`src/rtl/r2mdc_commutator.sv`:
```
// Delay-commutator between two radix-2 butterflies of an R2MDC FFT pipeline.
// Reorders the (Y0, Y1) streams into (A, B) operand pairs spaced DELAY samples apart.
module r2mdc_commutator #(
   parameter int DATA_W = 16,
   parameter int DELAY  = 4
) (
   input  logic              clk,
   input  logic              rst,
   input  logic              in_valid,
   input  logic [DATA_W-1:0] x0_re,
   input  logic [DATA_W-1:0] x0_im,
   input  logic [DATA_W-1:0] x1_re,
   input  logic [DATA_W-1:0] x1_im,
   output logic              out_valid,
   output logic [DATA_W-1:0] y0_re,
   output logic [DATA_W-1:0] y0_im,
   output logic [DATA_W-1:0] y1_re,
   output logic [DATA_W-1:0] y1_im,
   output logic              frame_err
);

   localparam int CNT_W = $clog2(2 * DELAY);
   localparam int SEL_B = $clog2(DELAY);
   localparam int CW    = 2 * DATA_W;

   logic [CNT_W-1:0] cnt_q, cnt_d;
   logic [CW-1:0]    l_q [DELAY];
   logic [CW-1:0]    l_d [DELAY];
   logic [CW-1:0]    u_q [DELAY];
   logic [CW-1:0]    u_d [DELAY];
   logic [DELAY:0]   vld_q, vld_d;
   logic [CW-1:0]    y0_q, y0_d, y1_q, y1_d;
   logic             frame_err_q, frame_err_d;

   logic             sel;
   logic [CW-1:0]    x0_c, x1_c, l_c, p_c, q_c;

   always_comb begin
      x0_c = {x0_re, x0_im};
      x1_c = {x1_re, x1_im};
      l_c  = l_q[DELAY-1];
      // Second half of each frame crosses: delayed x1 goes up, live x0 goes down.
      sel  = cnt_q[SEL_B];
      p_c  = sel ? l_c  : x0_c;
      q_c  = sel ? x0_c : l_c;

      cnt_d       = in_valid ? cnt_q + CNT_W'(1) : cnt_q;
      frame_err_d = frame_err_q | (~in_valid & (cnt_q != '0));
      vld_d       = {vld_q[DELAY-1:0], in_valid};

      l_d[0] = x1_c;
      u_d[0] = p_c;
      for (int i = 1; i < DELAY; i++) begin
         l_d[i] = l_q[i-1];
         u_d[i] = u_q[i-1];
      end

      y0_d = u_q[DELAY-1];
      y1_d = q_c;
   end

   always_ff @(posedge clk) begin
      if (rst) begin
         cnt_q       <= '0;
         vld_q       <= '0;
         y0_q        <= '0;
         y1_q        <= '0;
         frame_err_q <= 1'b0;
         for (int i = 0; i < DELAY; i++) begin
            l_q[i] <= '0;
            u_q[i] <= '0;
         end
      end else begin
         cnt_q       <= cnt_d;
         vld_q       <= vld_d;
         y0_q        <= y0_d;
         y1_q        <= y1_d;
         frame_err_q <= frame_err_d;
         for (int i = 0; i < DELAY; i++) begin
            l_q[i] <= l_d[i];
            u_q[i] <= u_d[i];
         end
      end
   end

   assign out_valid = vld_q[DELAY];
   assign frame_err = frame_err_q;
   assign y0_re     = y0_q[CW-1:DATA_W];
   assign y0_im     = y0_q[DATA_W-1:0];
   assign y1_re     = y1_q[CW-1:DATA_W];
   assign y1_im     = y1_q[DATA_W-1:0];

endmodule

```
`config.mk`:
```
export PLATFORM = ihp-sg13g2
export DESIGN_NAME = r2mdc_commutator
export DESIGN_NICKNAME = d
export VERILOG_FILES = /design/src/rtl/r2mdc_commutator.sv
export SDC_FILE = /design/constraint.sdc
export NUM_CORES = 1
export LEC_CHECK = 0
export ABC_AREA = 1
export BUFFER_PORTS_ARGS = -buffer_cell sg13g2_buf_2
export CAP_MARGIN = 25
export CORE_ASPECT_RATIO = 1.25
export CORE_MARGIN = 17
export CORE_UTILIZATION = 51
export DETAILED_ROUTE_END_ITERATION = 6
export GPL_TIMING_DRIVEN = 0
export PLACE_DENSITY = 0.78
export REMOVE_ABC_BUFFERS = 1
export SYNTH_ARGS = -nofsm -noshare
export SYNTH_HDL_FRONTEND = slang
export SYNTH_SLANG_ARGS = --single-unit
```
`constraint.sdc`:
```
create_clock -name clk -period 0.8 [get_ports clk]
set_input_delay 0.16 -clock clk [delete_from_list [all_inputs] [get_ports clk]]
set_output_delay 0.16 -clock clk [all_outputs]
set_load 0.02 [all_outputs]
```
==> results.yml, run 1 <==
cts:
  cts_buffers: 51
  cts-root-buf: "buf_8"
  clock_sinks: 329
  clockBufferDepth: 3
  clk_pin_slew_worst_paths_ps: 30
  cts_tree: "built"
  insertion_delay_ps: 310
  cts_max_level: 3
route:
  vias: 6347
  avgRoutedWirePerCell_microns: 19.7
  drt_wl_total_microns: 27900
  ant_nets: 0
  avgViaCountPerCell: 4.50
  drt-initial-drc-count: 301
  drc: 0
  first_pass_iters: 4
finish:
  syn2layout_area_growth_pct: 33.8
  drive_gt1_share_pct: 17.9
  finish.utilization_pct: 69.8
  nets: 1472
  diodes: 0
  stdcell_area_sq_mm: 0.0282
sta:
  drv_fanout: 0
  slew-limit-headroom_pct: 92.2
  max_freq_ghz: 1.13
  finalClockSkew_ps: 6.47
  rsz0062_at_grt: "yes"
  layout_setup_ws_ps: -83.7
  fin_crit_sh_pct: 110
  worst_pin_slew_ps: 194
  finalMaxSlewViolations: 0
  final-setup-viol-count: 31
  hold_viol: 0
  fin_crit_ps: 884
critical_path:
  cp-end-kind: "flip-flop"
  required_ps: 960
  worstSetupStartpointType: "flip-flop"
  path_class: "reg -> reg"
  worst_ep_arrival_time_ps: 1050
  crit_path_max_fanout: 7
global_route:
  grt_util_metal3_pct: 8.40
  grt_pass1_wl_microns: 42000
  grt_pass1_vias: 6338
  grt_busiest_layer: "Metal2"
  antenna_found_initial: 0
  use_metal4_pct: 0.342
  grt_overflow: 0
  grt_max_degree: 9
  grt_use_metal2_pct: 17.4
  grtUsageTotal_pct: 6.33
floorplan:
  pin_count: 133
  die_h_microns: 261
  die_area_sq_mm: 0.0565
  row_count: 59
  tapCellCount: 0
  die_x_microns: 216
  initial_core_util_pct: 52.2
  core_area_sq_mm: 0.0405
placement:
  dp_hpwl_microns: 18000
  place_congestion: 0.483
  postPlaceCellArea_sq_mm: 0.0241
  portBuffers: 132
power:
  total_power_uw: 38300
  power_density_mw_per_mm2: 1360
  ir_drop_mv: 16.0
  static-leakage-power_uw: 1.00
logic_synthesis:
  synth_seq_cells: 329
  yosys.area.top_type_share_pct: 76.3
  ys_seq_area_share_pct: 76.3
  yosysTopAreaCell: "dfrbpq_1"
  synth_area_sq_mm: 0.0211
  yosysUniqueCellTypes: 15
  synthTopCellsByArea: "dfrbpq_1, nor2b_1, a21oi_1, o21ai_1, buf_4"
  avgSynthCellArea_sq_um: 25.7
  syn-instance-count: 822
  ys_warn_count: 1
status:
  status: "finished with violations"
  violations: "negative setup slack"
flow_run:
  cap_viol_max_count: 0
worst_hold_path:
  hp-class: "in -> reg"
cells in the final DEF (no fill, tap or decap), types with 2 or more instances in the layout:
master and instances:
buf_2 127, tiehi 329, buf_4 8, dfrbpq_1 318
dlygate4sd3_1 33, o21ai_1 64, nor3_1 2, buf_16 62
nand2_1 4, a21oi_1 62, buf_1 44, inv_8 2
a21oi_2 3, buf_8 38, dfrbpq_2 11, nor2b_1 261
inv_1 36, nor2_1 6
cell usage after synthesis, drive strengths merged:
master	n
nor3	2
buf	52
dfrbpq	329
nor2b	261
o21ai	64
a21oi	65
tiehi	1
nor2	6
inv	37
nand2	5
power by group:
| part | switching, uW | total, uW | internal, uW |
|---|---|---|---|
| Clock | 4530 | 14200 | 9670 |
| Sequential | 77.9 | 22900 | 22900 |
| Combinational | 587 | 1170 | 588 |
flip-flops by register name, summed over array words and instances (netlist names):
register	cells
frame_err	1
y0_q	32
u_q	128
vld_q	5
cnt_q	3
y1_q	32
l_q	128
stage by stage:
| step | instances | setup TNS, ps | hold WS (ps) | worst slack, ps |
|---|---|---|---|---|
| after floorplan | 1098 | -35700 | 213 | -676 |
| after global placement | 1230 | -552550 | 247 | -2290 |
| after detailed placement | 1309 | -155120 | 248 | -1210 |
| after CTS | 1403 | -1390 | 7.77 | -69.2 |
| after global routing | 1411 | -3070 | 3.74 | -120 |
| final | 1411 | -1080 | 33.8 | -83.7 |
final cells by class:
class	instances	area (sq um)
multi-input cells	403	3660
clock inverters	1	5.44
tie cells	329	2390
repair buffers	254	3400
clock buffers	58	2430
flip-flops and latches	329	16100
fillers	1667	12200
inverters	37	227
worst max-delay path, cell delays in order, from the launching register on:
cell      delay (ps)
dfrbpq_2         190
buf_8             80
buf_16            70
inv_8             30
buf_8             90
buf_8             90
o21ai_1           60
a21oi_1          130
timing repair:
item / in CTS / in global routing
endpoints found under the setup margin: 217 / 103
pin swaps: 3 / 8
hold buffers: 32 / 1
hold endpoints to repair: 32 / 1
resized for setup: 85 / 62
setup buffers: 5 / 8
logic make-up (layout without fill, tap and decap cells):
| family | after synthesis | in the layout | synth area share [%] |
|---|---|---|---|
| simple gates | 274 | 274 | 11.7 |
| compound gates | 129 | 129 | 5.57 |
| buf+inv | 89 | 350 | 6.38 |
| flops | 329 | 329 | 76.3 |
| other cells | 1 | 329 | 0.0344 |
worst paths after layout:
check | from | slack, ps | to | depth (start not counted)
setup / recovery | cnt_q[2]$_SDFFE_PP0P_ | -80 | u_q[0][13]$_SDFF_PP0_ | 7
hold / removal | x0_re[5] | 30 | u_q[0][21]$_SDFF_PP0_ | 3
setup reg to reg | cnt_q[2]$_SDFFE_PP0P_ | -80 | u_q[0][13]$_SDFF_PP0_ | 7
hold reg to reg | u_q[3][26]$_SDFF_PP0_ | 250 | y0_q[26]$_SDFF_PP0_ | 1
metal layers:
| layer | vias to the layer above | wire length [microns] |
|---|---|---|
| Metal4 | 0 | 1130 |
| Metal2 | 2486 | 17300 |
| Metal1 | 3728 | - |
| Metal3 | 133 | 9460 |
| Metal5 | - | 0 |
No activity file was read; power rests on OpenSTA's default activity.
==> run 2: changes to the inputs <==
Settings changed: CORE_UTILIZATION 51 to 56, PLACE_DENSITY 0.78 to 0.81.
Clock period 0.8 ns to 0.9 ns, I/O delays scaled along.
==> results.yml, run 2 (same netlist as run 1, synthesis figures left out) <==
floorplan:
  die_h_microns: 251
  core_area_sq_mm: 0.0367
  tapCellCount: 0
  die_area_sq_mm: 0.0521
  die_x_microns: 208
  initial_core_util_pct: 57.6
  row_count: 56
  pin_count: 133
finish:
  final_common_cell: "tiehi"
  fillers: 1412
  finish.utilization_pct: 74.6
  mostFrequentLayoutCells: "tiehi, dfrbpq_1, nor2b_1, buf_2"
  syn2layout_area_growth_pct: 29.6
  stdcell_area_sq_mm: 0.0274
  reg_top3: "l_q: 128 flops, u_q: 128 flops"
  diodes: 0
  drive_gt1_share_pct: 16.0
  nets: 1462
cts:
  cts-root-buf: "buf_8"
  insertion_delay_ps: 310
  cts_max_level: 3
  clk_pin_slew_worst_paths_ps: 30
  cts_tree: "built"
  clockBufferDepth: 3
  cts_buffers: 51
  clock_sinks: 329
power:
  ir_drop_mv: 15.4
  static-leakage-power_uw: 0.798
  power_density_mw_per_mm2: 1240
  clock_power_share_pct: 37.1
  p_int_uw: 29400
  swShare_pct: 13.3
  seqPwrFrac_pct: 60.1
  netSwitchingPower_uw: 4520
  combPwrFrac_pct: 2.8
global_route:
  grtUsageTotal_pct: 6.58
  grt_overflow: 0
  grt_pass1_vias: 6158
  grt_pass1_wl_microns: 40000
  grt_max_degree: 9
  antenna_found_initial: 0
critical_path:
  cp-end-kind: "flip-flop"
  crit_path_max_fanout: 8
  worstSetupStartpointType: "flip-flop"
  required_ps: 1080
  worst_ep_arrival_time_ps: 1060
  path_cells: "buf_1, buf_1, o21ai_1, a21oi_1"
  ff2ff_path_depth: 4
  max_stage_delay_ps: 220
  cpMostUsedCell: "buf_1"
  path_class: "reg -> reg"
  slowest_stage: "dfrbpq_2"
  r2r_slack_ps: 20
sta:
  drv_fanout: 0
  finalMaxSlewViolations: 0
  rsz0062_at_grt: "yes"
  hold_viol: 0
  fin_crit_ps: 881
  slew-limit-headroom_pct: 92.7
  max_freq_ghz: 1.14
  worst_pin_slew_ps: 183
  final-setup-viol-count: 0
  whs_ps: 51.2
  finalClockSkew_ps: 6.13
  fin_crit_sh_pct: 97.8
route:
  drt_wl_total_microns: 25600
  wl_metal3_microns: 8640
  wl_metal2_microns: 16300
  avgViaCountPerCell: 4.36
  ant_nets: 0
  drt-initial-drc-count: 279
  metal4WireLength_microns: 652
  drc: 0
  first_pass_iters: 4
  avgRoutedWirePerCell_microns: 18.3
  vias: 6114
placement:
  dp_hpwl_microns: 17800
  place_congestion: 0.483
  portBuffers: 132
  postPlaceCellArea_sq_mm: 0.0242
worst_hold_path:
  hp-class: "in -> reg"
  hold_depth: 3
flow_run:
  cap_viol_max_count: 0
status:
  status: "completed"
run 2: per-layer routing:
layer | vias up | part of all wire, % | track usage (%)
Metal2 | 2333 | 64 | 18.9
Metal3 | 80 | 34 | 8.42
Metal1 | 3701 | - | -
Metal4 | 0 | 2.5 | 0.185
Metal5 | - | 0 | 0
run 2: power groups by stage:
stage / combinational, uW / sequential [uW] / clock [uW]
after floorplan: 430 / 20500 / 0
after global placement: 750 / 20500 / 0
after CTS: 884 / 20400 / 12800
after detailed placement: 809 / 20500 / 0
after global routing: 1070 / 20400 / 13300
final: 946 / 20400 / 12600
run 2: stage by stage:
step | setup WS (ps) | std cells | setup TNS [ps] | power, uW
final | 19.4 | 1401 | 0 | 33900
after global routing | -13.8 | 1401 | -53.1 | 34800
after CTS | 2.93 | 1389 | 0 | 34100
after detailed placement | -1010 | 1312 | -116090 | 21300
after global placement | -2140 | 1230 | -508970 | 21300
after floorplan | -576 | 1098 | -29100 | 21000
run 2: area by class of cell:
type	instances	area, sq um	area share [%]
clock buffer	58	2430	8.90
clock inverter	1	5.44	0.0199
inverter	37	227	0.829
multi-input combinational	403	3640	13.3
sequential	329	16100	58.9
tie	329	2390	8.72
timing repair buffer	244	2560	9.34
run 2: what timing repair did:
item                       CTS  global route
gates resized for setup     40            18
pin swaps                    2             1
setup buffers                1             0
hold buffers                20            12
hold endpoints to repair    20            12
setup endpoints to repair  119            46
run 2: worst paths after layout:
check,from,end
min reg2reg,l_q[0][58]$_SDFF_PP0_,l_q[0][90]$_SDFF_PP0_
max,cnt_q[2]$_SDFFE_PP0P_,y1_q[18]$_SDFF_PP0_
min,in_valid,vld_q[0]$_SDFF_PP0_
max reg2reg,cnt_q[2]$_SDFFE_PP0P_,y1_q[18]$_SDFF_PP0_
run 2: critical path, delay by kind of cell (launching register included):
family,cells,cell delay (ps)
buffers and inverters,2,350
DFF,1,220
AOI/OAI and AO/OA,2,190
